**src/rtl/mac_pkg.sv**
```systemverilog
// Shared types and default sizing for the multiply-accumulate stage.
package mac_pkg;

  localparam int P_W_DEF       = 8;
  localparam int ACC_W_DEF     = 12;
  localparam int MAX_TERMS_DEF = 16;
  // Largest product a 4x4 multiplier emits (15*15).
  localparam int P_MAX         = 225;

  typedef enum logic [1:0] {
    IDLE  = 2'd0,
    ACCUM = 2'd1,
    HOLD  = 2'd2
  } state_e;

endpackage

```
**src/rtl/acc_ripple_adder.sv**
```systemverilog
// Ripple-carry adder built from full-adder cells, matching the multiplier datapath.
module fulladder (
  input  logic a_i,
  input  logic b_i,
  input  logic c_i,
  output logic s_o,
  output logic c_o
);
  assign s_o = a_i ^ b_i ^ c_i;
  assign c_o = (a_i & b_i) | (c_i & (a_i ^ b_i));
endmodule

module acc_ripple_adder #(
  parameter int W = 12
) (
  input  logic [W-1:0] a_i,
  input  logic [W-1:0] b_i,
  output logic [W-1:0] sum_o,
  output logic         cout_o
);
  logic [W:0] carry;

  assign carry[0] = 1'b0;

  for (genvar i = 0; i < W; i++) begin : g_fa
    fulladder u_fa (
      .a_i (a_i[i]),
      .b_i (b_i[i]),
      .c_i (carry[i]),
      .s_o (sum_o[i]),
      .c_o (carry[i+1])
    );
  end

  assign cout_o = carry[W];
endmodule

```
**src/rtl/mac_accumulator.sv**
```systemverilog
// Frame accumulator: sums a stream of products into a dot product and hands it off on valid/ready.
module mac_accumulator
  import mac_pkg::*;
#(
  parameter int P_W       = P_W_DEF,
  parameter int ACC_W     = ACC_W_DEF,
  parameter int MAX_TERMS = MAX_TERMS_DEF,
  parameter int CNT_W     = $clog2(MAX_TERMS + 1)
) (
  input  logic             clk,
  input  logic             rst_n,
  input  logic             clr,
  input  logic             in_valid,
  output logic             in_ready,
  input  logic [P_W-1:0]   in_p,
  input  logic             in_last,
  output logic             out_valid,
  input  logic             out_ready,
  output logic [ACC_W-1:0] out_sum,
  output logic [CNT_W-1:0] out_count,
  output logic             out_ovf,
  output logic             out_forced
);

  // Handshake: a beat transfers on a rising edge where valid and ready are both high;
  // ready never depends on valid, and a presented result stays stable until it transfers.

  state_e             state_q, state_d;
  logic [ACC_W-1:0]   acc_q, acc_d;
  logic [CNT_W-1:0]   cnt_q, cnt_d;
  logic               ovf_q, ovf_d;
  logic [ACC_W-1:0]   out_sum_q, out_sum_d;
  logic [CNT_W-1:0]   out_count_q, out_count_d;
  logic               out_ovf_q, out_ovf_d;
  logic               out_forced_q, out_forced_d;

  logic               frame_open;
  logic               accept;
  logic               close;
  logic [ACC_W-1:0]   add_a;
  logic [ACC_W-1:0]   add_b;
  logic [ACC_W-1:0]   add_sum;
  logic               add_cout;
  logic [CNT_W-1:0]   cnt_inc;
  logic               ovf_inc;

  assign frame_open = (state_q == ACCUM);
  assign in_ready   = (state_q != HOLD) && !clr;
  assign accept     = in_valid && in_ready;

  // The first beat of a frame adds onto zero so stale accumulator contents never leak in.
  assign add_a   = frame_open ? acc_q : '0;
  assign add_b   = {{(ACC_W - P_W){1'b0}}, in_p};
  assign cnt_inc = (frame_open ? cnt_q : '0) + CNT_W'(1);
  assign ovf_inc = (frame_open && ovf_q) || add_cout;
  assign close   = in_last || (cnt_inc == CNT_W'(MAX_TERMS));

  acc_ripple_adder #(
    .W (ACC_W)
  ) u_adder (
    .a_i    (add_a),
    .b_i    (add_b),
    .sum_o  (add_sum),
    .cout_o (add_cout)
  );

  always_comb begin
    state_d      = state_q;
    acc_d        = acc_q;
    cnt_d        = cnt_q;
    ovf_d        = ovf_q;
    out_sum_d    = out_sum_q;
    out_count_d  = out_count_q;
    out_ovf_d    = out_ovf_q;
    out_forced_d = out_forced_q;

    if (clr) begin
      state_d = IDLE;
      acc_d   = '0;
      cnt_d   = '0;
      ovf_d   = 1'b0;
    end else if (state_q == HOLD) begin
      if (out_ready) begin
        state_d = IDLE;
        acc_d   = '0;
        cnt_d   = '0;
        ovf_d   = 1'b0;
      end
    end else if (accept) begin
      acc_d = add_sum;
      cnt_d = cnt_inc;
      ovf_d = ovf_inc;
      if (close) begin
        state_d      = HOLD;
        out_sum_d    = add_sum;
        out_count_d  = cnt_inc;
        out_ovf_d    = ovf_inc;
        out_forced_d = !in_last;
      end else begin
        state_d = ACCUM;
      end
    end
  end

  always_ff @(posedge clk or negedge rst_n) begin
    if (!rst_n) begin
      state_q      <= IDLE;
      acc_q        <= '0;
      cnt_q        <= '0;
      ovf_q        <= 1'b0;
      out_sum_q    <= '0;
      out_count_q  <= '0;
      out_ovf_q    <= 1'b0;
      out_forced_q <= 1'b0;
    end else begin
      state_q      <= state_d;
      acc_q        <= acc_d;
      cnt_q        <= cnt_d;
      ovf_q        <= ovf_d;
      out_sum_q    <= out_sum_d;
      out_count_q  <= out_count_d;
      out_ovf_q    <= out_ovf_d;
      out_forced_q <= out_forced_d;
    end
  end

  // HOLD is entered only by a registered close, so out_valid is a pure state decode.
  assign out_valid  = (state_q == HOLD);
  assign out_sum    = out_sum_q;
  assign out_count  = out_count_q;
  assign out_ovf    = out_ovf_q;
  assign out_forced = out_forced_q;

endmodule

```
**config.mk**
```make
export PLATFORM = ihp-sg13g2
export DESIGN_NAME = mac_accumulator
export DESIGN_NICKNAME = d
export VERILOG_FILES = /design/src/rtl/mac_pkg.sv /design/src/rtl/acc_ripple_adder.sv /design/src/rtl/mac_accumulator.sv
export SDC_FILE = /design/constraint.sdc
export NUM_CORES = 1
export LEC_CHECK = 0
export ABC_AREA = 0
export BUFFER_PORTS_ARGS = -buffer_cell sg13g2_buf_2
export CAP_MARGIN = 20
export CORE_MARGIN = 18
export CORE_UTILIZATION = 54
export CTS_BUF_LIST = sg13g2_buf_2
export CTS_CLUSTER_DIAMETER = 60
export DETAILED_ROUTE_END_ITERATION = 12
export PLACE_DENSITY = 0.82
export SYNTH_ARGS = -nofsm -noshare
export SYNTH_HDL_FRONTEND = slang
export SYNTH_SLANG_ARGS = --single-unit
```
**constraint.sdc**
```tcl
create_clock -name clk -period 1.65 [get_ports clk]
set_clock_uncertainty 0.15 [all_clocks]
set_input_delay 0.0825 -clock clk [delete_from_list [all_inputs] [get_ports clk]]
set_output_delay 0.0825 -clock clk [all_outputs]
set_load 0.02 [all_outputs]
```
# After elaboration in Yosys (flattened, before gate mapping)
# Index checks and enable logic that the tools add are counted.
[classes] add_sub_neg=1 n_eq_ne=5 muxes=19 bitwise=47 reduce_logical=10
[op_table] cell="$mux W12" count=5
[op_table] cell="$mux W5" count=5
[op_table] cell="$and A1 B1 Y1" count=19
[op_table] cell="$xor A1 B1 Y1" count=19
[op_table] cell="$mux W2" count=5
[op_table] cell="$or A1 B1 Y1" count=7
[op_table] cell="$add A5 B1 Y5 const B" count=1
[op_table] cell="$eq A5 B5 Y1 const B" count=1
[op_table] cell="$mux W1" count=4
[op_table] cell="$reduce_and A4 Y1" count=1
[op_table] cell="$logic_and A1 B1 Y1" count=3
[op_table] cell="$ne A3 B2 Y1 const B" count=1
[op_table] cell="$reduce_bool A3 Y1" count=1
[op_table] cell="$eq A2 B1 Y1 const B" count=1
[op_table] cell="$eq A2 B2 Y1 const B" count=1
[op_table] cell="$logic_not A1 Y1" count=2
[op_table] cell="$logic_or A1 B1 Y1" count=2
[op_table] cell="$ne A2 B2 Y1 const B" count=1
[op_table] cell="$not A1 Y1" count=2
[op_table] cell="$reduce_and A2 Y1" count=1
[totals] reg_bits=39 output_inout_bits=21 word_cells=90

# Logic depth before layout (Yosys ltp)
# Gate-level depths: netlist of the first run.
[depth] word_depth=25 ltp_mapped=9 mapped_depth_nobuf=7

# Modules after synthesis
# From an unflattened synthesis of the first run, not the netlist that was laid out.
[unflattened] cells_unflattened=234 area_unflattened_um2=3900.9
[modules_own_cells] module="mac_accumulator" n_inst=1 cells_per_inst=173 area_per_inst_um2=3262.2
[modules_own_cells] module="fulladder" n_inst=12 cells_per_inst=5 area_per_inst_um2=52.6
[modules_own_cells] module="acc_ripple_adder" n_inst=1 cells_per_inst=1 area_per_inst_um2=7.3

# Worst setup path after synthesis of the first run
# No wires, ideal clock.
[synth_timing] path_type="reg-to-reg" start="reg acc_q[3]" end="reg out_ovf_q, in the netlist out_ovf" setup_ns=0.138 t_arrival_ns=1.448 required_time_ns=1.362 slack_ns=-0.087 stages_incl_launch_ff=10 n_path_buf=2 synth_period_minus_slack_ns=1.737 cell_sequence="dfrbpq_1 -> buf_8 -> xnor2_1 -> or4_1 -> nor4_2 -> a221oi_1 -> buf_4 -> a221oi_1 -> nand3_1 -> a221oi_1"
[synth_via] elab_chain_len=17 elab_cells_between_ends=18
[synth_lines] element="start: declaration" line="mac_accumulator.sv:29" text="logic [ACC_W-1:0] acc_q, acc_d;"
[synth_lines] element="start signal: assignment" line="mac_accumulator.sv:108" text="acc_q <= '0;"
[synth_lines] element="start signal: assignment" line="mac_accumulator.sv:117" text="acc_q <= acc_d;"
[synth_lines] element="$mux W12 (*)" line="mac_accumulator.sv:52" text="assign add_a = frame_open ? acc_q : '0;"
[synth_lines] element="$xor A1 B1 Y1" line="acc_ripple_adder.sv:10" text="assign c_o = (a_i & b_i) | (c_i & (a_i ^ b_i));"
[synth_lines] element="$and A1 B1 Y1" line="acc_ripple_adder.sv:10"
[synth_lines] element="$or A1 B1 Y1 (*)" line="acc_ripple_adder.sv:10"
[synth_lines] element="$and A1 B1 Y1 (*)" line="acc_ripple_adder.sv:10"
[synth_lines] element="$or A1 B1 Y1 (*)" line="acc_ripple_adder.sv:10"
[synth_lines] element="$and A1 B1 Y1 (*)" line="acc_ripple_adder.sv:10"
[synth_lines] element="$or A1 B1 Y1 (*)" line="acc_ripple_adder.sv:10"
[synth_lines] element="$and A1 B1 Y1 (*)" line="acc_ripple_adder.sv:10"
[synth_lines] element="$or A1 B1 Y1 (*)" line="acc_ripple_adder.sv:10"
[synth_lines] element="$and A1 B1 Y1 (*)" line="acc_ripple_adder.sv:10"
[synth_lines] element="$or A1 B1 Y1 (*)" line="acc_ripple_adder.sv:10"
[synth_lines] element="$and A1 B1 Y1 (*) (4 in series)" line="acc_ripple_adder.sv:10"
[synth_lines] element="$logic_or A1 B1 Y1 (*)" line="mac_accumulator.sv:55" text="assign ovf_inc = (frame_open && ovf_q) || add_cout;"
[synth_lines] element="end signal: assignment" line="mac_accumulator.sv:122" text="out_ovf_q <= out_ovf_d;"
[synth_lines] element="end: declaration" line="mac_accumulator.sv:34" text="logic out_ovf_q, out_ovf_d;"
# Every way passes the cells marked *; elsewhere a longest branch is shown, timed or not.
# A chain may end at the register's enable or synchronous reset.

# Final worst setup path of the first run
[layout_timing] start="reg acc_q[0]" end="reg out_sum_q[8], in the netlist out_sum[8]"
[layout_via] elab_chain_len=17
[layout_lines] element="$mux W12" line="mac_accumulator.sv:52"
[layout_lines] element="$and A1 B1 Y1 (2 in series)" line="acc_ripple_adder.sv:10"
[layout_lines] element="$or A1 B1 Y1" line="acc_ripple_adder.sv:10"
[layout_lines] element="$and A1 B1 Y1" line="acc_ripple_adder.sv:10"
[layout_lines] element="$or A1 B1 Y1" line="acc_ripple_adder.sv:10"
[layout_lines] element="$and A1 B1 Y1" line="acc_ripple_adder.sv:10"
[layout_lines] element="$or A1 B1 Y1" line="acc_ripple_adder.sv:10"
[layout_lines] element="$and A1 B1 Y1" line="acc_ripple_adder.sv:10"
[layout_lines] element="$or A1 B1 Y1" line="acc_ripple_adder.sv:10"
[layout_lines] element="$and A1 B1 Y1" line="acc_ripple_adder.sv:10"
[layout_lines] element="$or A1 B1 Y1" line="acc_ripple_adder.sv:10"
[layout_lines] element="$and A1 B1 Y1" line="acc_ripple_adder.sv:10"
[layout_lines] element="$or A1 B1 Y1" line="acc_ripple_adder.sv:10"
[layout_lines] element="$and A1 B1 Y1" line="acc_ripple_adder.sv:10"
[layout_lines] element="$or A1 B1 Y1" line="acc_ripple_adder.sv:10"
[layout_lines] element="$xor A1 B1 Y1" line="acc_ripple_adder.sv:9" text="assign s_o = a_i ^ b_i ^ c_i;"
[layout_lines] element="end signal: assignment" line="mac_accumulator.sv:120" text="out_sum_q <= out_sum_d;"
[layout_lines] element="end: declaration" line="mac_accumulator.sv:32" text="logic [ACC_W-1:0] out_sum_q, out_sum_d;"
# No other way between the ends.

==> results by stage, run 1 <==
Run status:
- The flow ran to the end, but the final reports show violations.
- The checks that failed: setup timing.

Pwr:
- The highest ir drop seen on vdd is 4.07 mV.
- In this run the static leakage power is 189 nW.
- Summing internal, switching and leakage power gives 0.00205 W.
- The power density relative to cell area is 396 nW/um^2.

Layout:
- The signed area change from the synthesized netlist to the final layout is 19.3%.
- The fraction of final layout cells with drive strength greater than 1 is 17.3%.
- Across the whole layout, storage elements account for 1910 sq um.
- For this run, the post-layout net count is 391.
- For this run, the number of standard cells in the final layout without fillers is 376.
- Fill cells in the final layout number 395.
- The repair_antennas step left the layout with diodes totalling 0.
- The multi-input logic area is 2240 sq um.

Clock network:
- The number of CTS-inserted buffers is 9.
- TritonCTS built the clock tree.
- The number of buffers on the longest clock path is 2.
- The number of clock sinks is 39.
- The H-tree was split into 3 levels.
- The clock tree root buffer cell is sg13g2_buf_2.
- The CTS clock-pin slew for the worst setup and hold paths is 0.06 ns.
- The clock latency at the later pin of the worst-skew pair is 0.26 ns.

Global route:
- The via count of the first global-routing pass is 2,295.
- Global routing used 7.96% of the available tracks.
- The global-route wire length before repair is 14.0 mm.
- The leftover overflow at the end of global routing is 0.
- Entering global routing, the biggest net connects 9 pins.
- The initial antenna violation count came to 0.

Floorplanning:
- In this run the horizontal extent of the chip is 126 um.
- Once the floorplan was initialized, standard cells occupied 55.8% of the core.
- The standard-cell row count is 23.
- During tapcell insertion the tool placed 0 well taps.
- The total area inside the core boundary comes to 7760 sq um.
- The floorplan step defined a die boundary enclosing 15,800 sq um.
- The top-level I/O count is 35.
- Measured along the y axis, the die boundary spans 126 um.

Drt:
- The vias after detailed routing is 2,316.
- The total wirelength of the detailed-routed design is 8.74 mm.
- Dividing the detail-routed wire length by the instance count gives 23.2 um.
- The Metal4 wire length is 240 um.
- After detailed routing, the Metal3 layer carries 3.93 mm of wire.
- Before antenna repair, the detailed router went through 4 iterations.
- Dividing the detail-routed via count by the number of cells gives 6.16.
- In the final routing, the length of wire on Metal2 measures 4.54 mm.
- Once detail routing completed, the nets flagged for antenna violations numbered 0.
- The final routed DRC violation total is 0.
- The detailed router finished its first iteration with 195 violations.

Min path:
- The worst hold path begins at in_p[3].
- The classification of the worst-slack hold path is in2reg.

Timing:
- At the pin with the least slew margin, the transition time is 0.235 ns.
- The tightest hold path in the finished design has a slack of 0.0445 ns.
- The number of max-fanout violations in the final report came to 0.
- The tightest slew margin relative to the limit is 90.6%.
- Setup repair after global routing could not meet its margin everywhere.
- For this run, the top clock speed supported by timing is 603 MHz.
- The number of max-slew violations in the final report is 0.
- For the final routed database, the setup TNS stands at -0.00702 ns.
- The routed design could run at a clock period as short as 1.66 ns.
- The count of final hold-check violations came to 0.
- After layout, the worst setup slack is -0.00702 ns.
- Setup violations remaining at the end of the flow were counted as 1.
- The final critical path takes up 100% of the cycle.

Logic synthesis:
- Counting flops and latches in the post-synthesis netlist gives 39.
- For this run, the register share of the synthesized area comes to 44.1%.
- The post-synth design cell area is 4330 sq um.
- The post-synthesis cell type count is 29.
- Among all flip-flop cells after synthesis, the most frequent one is sg13g2_dfrbpq_1.
- The count of synthesis-stage warnings from yosys is 1.
- The gate count of the mapped netlist is 284.
- The post-synthesis average cell area is 15.2 sq um.
- The number of nets in the synthesized netlist is 298.

Critical path:
- The beginning of the worst register-to-register path is acc_q[0].
- The worst-path maximum fanout is 4.
- The category of the worst setup path launch point is a flip-flop.
- The critical path startpoint is acc_q[0].
- The arrival time of data at the critical path endpoint is 1.62 ns.
- The type of the worst setup path is reg2reg.
- The endpoint required time on the critical path is 1.62 ns.
- STA classifies the critical path endpoint as a flip-flop.

Placement:
- Buffers placed on the I/O ports in this run total 34.
- The half-perimeter wire length of the detailed placement result is 6.50 mm.
- At the end of routability-driven placement, the weighted congestion stood at 0.484.
- The placed cell count is 349.

Run:
- Max-cap violations in this run came to 0.
## final timing paths
path / to / slack [ns] / cells after the start
min reg2reg: out_sum[7] / 0.14 / 2
max: out_sum[8] / -0.007 / 9
max reg2reg: out_sum[8] / -0.007 / 9
max in group asynchronous: out_count[3] / 0.55 / 4
min in group asynchronous: acc_q[6] / 0.25 / 2
min: out_sum[3] / 0.04 / 4
## metal layers
| metal | global-route usage [%] | vias up | share of wire, % |
|---|---|---|---|
| Metal2 | 20.2 | 1031 | 52 |
| Metal3 | 12.5 | 67 | 45 |
| Metal5 | 0.0693 | - | 0.34 |
| Metal1 | - | 1214 | - |
| Metal4 | 0 | 4 | 2.7 |
## layout make-up
| cell class | instances | share of cell area, % |
|---|---|---|
| inverters | 13 | 1.37 |
| flip-flops and latches | 39 | 37.1 |
| multi-input cells | 217 | 43.3 |
| clock inverters | 1 | 0.105 |
| clock buffers | 9 | 1.58 |
| repair buffers | 97 | 16.6 |
## critical path, cell delays in order, from the launching register on
cell	delay, ns
sg13g2_dfrbpq_2	0.20
sg13g2_a21o_1	0.12
sg13g2_a221oi_1	0.15
sg13g2_buf_2	0.13
sg13g2_nor4_2	0.05
sg13g2_a221oi_1	0.21
sg13g2_buf_2	0.15
sg13g2_a21o_1	0.15
sg13g2_a22oi_1	0.12
sg13g2_o21ai_1	0.10
## per-stage QoR
step           utilization (%)  area [sq um]  setup slack (ns)
3_5_place_dp              62.3          4840           -0.0350
4_1_cts                   65.3          5070           0.00761
2_1_floorplan                -          4330           -0.0445
3_3_place_gp              62.3          4840            0.0236
6_report                  66.5          5170          -0.00702
5_1_grt                   66.5          5170            -0.114
## logic make-up after synthesis
logic type	synth area share, %
compound gates	18.2
xor+xnor	6.71
buf+inv	5.07
flops	44.1
mux	0.838
simple gates	25.1
## state kept, by name, indices dropped and copies added, names as in the netlist
signal,cells
out_count,5
out_forced,1
ovf_q,1
out_ovf,1
cnt_q,5
out_sum,12
acc_q,12
state_q,2
## timing repair
item                       in CTS  in global routing
setup endpoints to repair       7                 27
hold endpoints to repair       13                  0
setup buffers                   2                  7
gates resized for setup         1                 10
hold buffers                    8                  0
pin swaps                       5                 11
## power breakdown
group | switching (W) | internal (W)
logic | 0.000193 | 0.000139
registers | 0.0000287 | 0.00137
clock network | 0.000208 | 0.000109
total | 0.000430 | 0.00162
## cells in the mapped netlist, types with 2 or more instances
cell type         n  area share (%)
sg13g2_nor3_1    12             2.5
sg13g2_and4_1     2            0.67
sg13g2_inv_1     13             1.6
sg13g2_nand2_1   29             4.9
sg13g2_nand3b_1   4             1.2
sg13g2_and3_1     2            0.59
sg13g2_and2_1     5             1.0
sg13g2_or4_1      4             1.3
sg13g2_nor2_1    26             4.4
sg13g2_nand4_1    6             1.5
sg13g2_xnor2_1   14             4.7
sg13g2_xor2_1     6             2.0
sg13g2_nor2b_1    4            0.84
sg13g2_mux2_1     2            0.84
sg13g2_a21oi_1   13             2.7
sg13g2_nand2b_1  10             2.1
sg13g2_buf_1     12             2.0
sg13g2_nand3_1   12             2.5
sg13g2_a21o_1    19             5.6
sg13g2_o21ai_1   30             6.3
sg13g2_a22oi_1    5             1.3
sg13g2_or2_2      2            0.50
sg13g2_buf_8      2             1.1
sg13g2_dfrbpq_1  39              44
sg13g2_a221oi_1   7             2.3
## cell usage in the layout, fill, tap and decap left out, drive strengths merged, types with 7 or more instances in the layout
cell type	instances
a21oi	13
a221oi	7
nor3	12
o21ai	30
a21o	19
nand3	12
inv	14
dlygate4sd3	8
xnor2	14
dfrbpq	39
nand2	29
buf	98
nor2	26
nand2b	10
Note: power is estimated with default switching activity, not from simulation.
==> inputs of run 2 (changes only) <==
CORE_UTILIZATION = 32   (was 54)
PLACE_DENSITY = 0.53   (was 0.82)
==> run 2 against run 1 <==
Compared with the run above:
- the flow still finishes with violations (setup timing)
- sequential power barely moved
- final area rose by 4.2%
- wire length rose by 8.8%
- cell count rose by 6.1%
- power rose by 1.2%
- clock power rose by 2%
- die area rose by 47%
- maximum frequency fell by 4.4%
- sequential cell count did not move
- worst setup slack got worse by 0.076 ns
- clock-buffer cell count did not move
- critical path depth rose by 1
==> results by stage, run 2 (same netlist as run 1, synthesis figures left out) <==
Timing:
- The number of max-fanout violations in the final report is 0.
- The number of max-slew violations in the final report is 0.
- The transition time of the tightest slew-check pin is 0.238 ns.
- Setup repair after global routing could not meet its margin everywhere.
- The share of the clock period used by the worst path after layout is 105%.
- The count of final hold-check violations was 0.
- The setup slack after layout is -0.0829 ns.
- The time the worst path needs with I/O delays and setup is 1.73 ns.
- The maximum operating frequency is 577 MHz.
- Setup violations remaining at the end of the flow were counted as 9.
- The worst pin sits at a relative slew slack of 90.5%.

Floorplanning:
- The tap cell count is 0.
- The width of the chip is 152 um.
- The overall die area is 23,200 sq um.
- The total area inside the core boundary comes to 13,100 sq um.
- The starting utilization of the core area is 33.0%.
- The floorplan step set the die height to 152 um.
- In this run the core area contains 30 standard-cell rows.
- Pin placement for this block handled 35 I/O pins.

Drt:
- After detailed routing, the total wire length is 9.50 mm.
- For this block, the via count after detailed routing is 2,366.
- After detailed routing, the average wire length per cell comes to 23.8 um.
- The first-pass detailed-route iteration total is 4.
- The detailed router finished its first iteration with 120 violations.
- In the routed layout, each cell is associated on average with a via count of 5.93.
- The antenna violation net count after detailed routing is 0.
- The final routed DRC violation total is 0.

Global route:
- Entering global routing, the biggest net connects 9 pins.
- The initial antenna violation count is 0.
- The first global-routing pass estimated 14.9 mm of wire.
- The via count of the first global-routing pass is 2,422.
- Global routing finished with a remaining overflow of 0.
- Global routing consumed, over all layers together, 5.55% of the routing resources.

Placement:
- At the end of routability-driven placement, the weighted congestion stood at 0.480.
- The wire-length estimate of the detail-placed layout is 7.19 mm.
- During placement, the flow inserted port buffers numbering 34.
- Prior to clock tree synthesis, the placed netlist has a worst setup slack of -0.108 ns.
- The placed cell count is 363.

Critical path:
- The cell family with the largest share of critical-path delay is compound AO/OA/AOI/OAI gates.
- Data on the critical path arrives at its endpoint at 1.71 ns.
- The count of buffering cells on the critical path with inverters included is 3.
- The signal on the critical path passes through nand3_1 > buf_1 > a21o_1 > o21ai_1 > a221oi_1 > a221oi_1 > buf_2 > buf_1 > nand4_1 > a22oi_1.
- In this run the worst path has a maximum fanout of 5.
- STA classifies the critical path startpoint as a flip-flop.
- The type of the worst setup path is reg2reg.
- For the worst setup path, the data required time is 1.62 ns.
- The worst setup path is captured at a flip-flop.
- The longest individual stage delay on the worst path is 0.22 ns.
- The slowest stage of the critical path is the sg13g2_dfrbpq_2 cell.

Clock network:
- The clock latency at the later pin of the worst-skew pair is 0.27 ns.
- The number of clock sinks is 39.
- No sink is reached through more buffers than the 2 on the longest clock path.
- The clock tree root buffer cell is sg13g2_buf_2.
- The CTS clock-pin slew for the worst setup and hold paths is 0.08 ns.
- The maximum level of the CTS H-tree is 3.
- The number of CTS-inserted buffers is 9.
- The clock tree from TritonCTS is built.

Pwr:
- For this design the ratio of total power to cell area is 385 nW/um^2.
- IR analysis of the VDD net gives a maximum drop of 4.77 mV.
- The analysis attributes to cell leakage a power of 500 nW.

Layout:
- The finished layout holds 399 standard cells, fillers aside.
- The number of antenna diodes in the final layout is 0.
- The filler cell count in the final layout is 866.
- The final-stage net count is 414.
- In the layout the commonest cells are 62 x sg13g2_buf_1, 56 x sg13g2_buf_2, 36 x sg13g2_dfrbpq_1.
- Leaving out fill and tap cells, the most frequent cell in the layout is sg13g2_buf_1.
- From synthesis to final layout, the design area changed by 24.3%.
- Of the cells placed in the final design, the portion with a size suffix greater than 1 is 18.5%.
- At the end of the flow the core is filled with cells to 41.0%.

Run:
- The number of violations of the max-capacitance limit is 0.

Run status:
- The checks that failed: setup timing.
- The flow ran to the end, but the final reports show violations.

Min path:
- The worst hold path belongs to the class in2reg.
## run 2: layout make-up
cell class	count	area [sq um]	share of cell area (%)
inverter	13	70.8	1.31
multi-input combinational	217	2250	41.8
clock inverter	1	5.44	0.101
timing repair buffer	120	1060	19.7
clock buffer	9	81.6	1.52
sequential	39	1920	35.6
## run 2: worst reg2reg max path, delay by kind of cell, from the launching register on
kind / cells / stage delay (ns)
compound gates: 5 / 0.70
buf+inv: 3 / 0.32
flops: 1 / 0.22
simple gates: 2 / 0.20
## run 2: per-layer routing
| layer | GRT usage (%) | up-vias | wire (um) |
|---|---|---|---|
| Metal1 | - | 1259 | - |
| Metal2 | 13.0 | 1063 | 4730 |
| Metal3 | 9.57 | 44 | 4580 |
| Metal4 | 0 | 0 | 192 |
| Metal5 | 0 | - | 0 |
## run 2: repair_timing
action                                  CTS  global route
setup buffers                            15             4
endpoints found under the hold margin    10             0
hold buffers                              8             0
endpoints found under the setup margin   17            27
gates resized for setup                   8            11
pin swaps                                11            13
## run 2: worst paths after layout
check                           start           end  slack [ns]  cells after the start
setup / recovery             acc_q[3]         ovf_q       -0.08                     10
hold / removal               in_valid    state_q[1]        0.05                      5
setup reg to reg             acc_q[3]         ovf_q       -0.08                     10
hold reg to reg            out_sum[1]    out_sum[1]        0.14                      2
max in group asynchronous       rst_n  out_count[3]        0.64                      4
min in group asynchronous       rst_n         ovf_q        0.29                      2
## run 2: report_power, final
part / switching [W] / total, W / internal (W)
sequential: 0.0000254 / 0.00139 / 0.00137
combinational: 0.000200 / 0.000353 / 0.000152
clock: 0.000214 / 0.000324 / 0.000109
total: 0.000440 / 0.00207 / 0.00163
## run 2: stage by stage
step | hold WS (ns) | total power, W | instance area [sq um] | setup TNS, ns
after floorplan | -0.0116 | 0.00160 | 4330 | -0.0604
after global placement | 0.106 | 0.00174 | 4940 | -0.210
after detailed placement | 0.109 | 0.00174 | 4940 | -0.508
after CTS | 0.0366 | 0.00208 | 5300 | -0.0847
after global routing | 0.0360 | 0.00216 | 5380 | -1.61
final | 0.0514 | 0.00207 | 5380 | -0.258
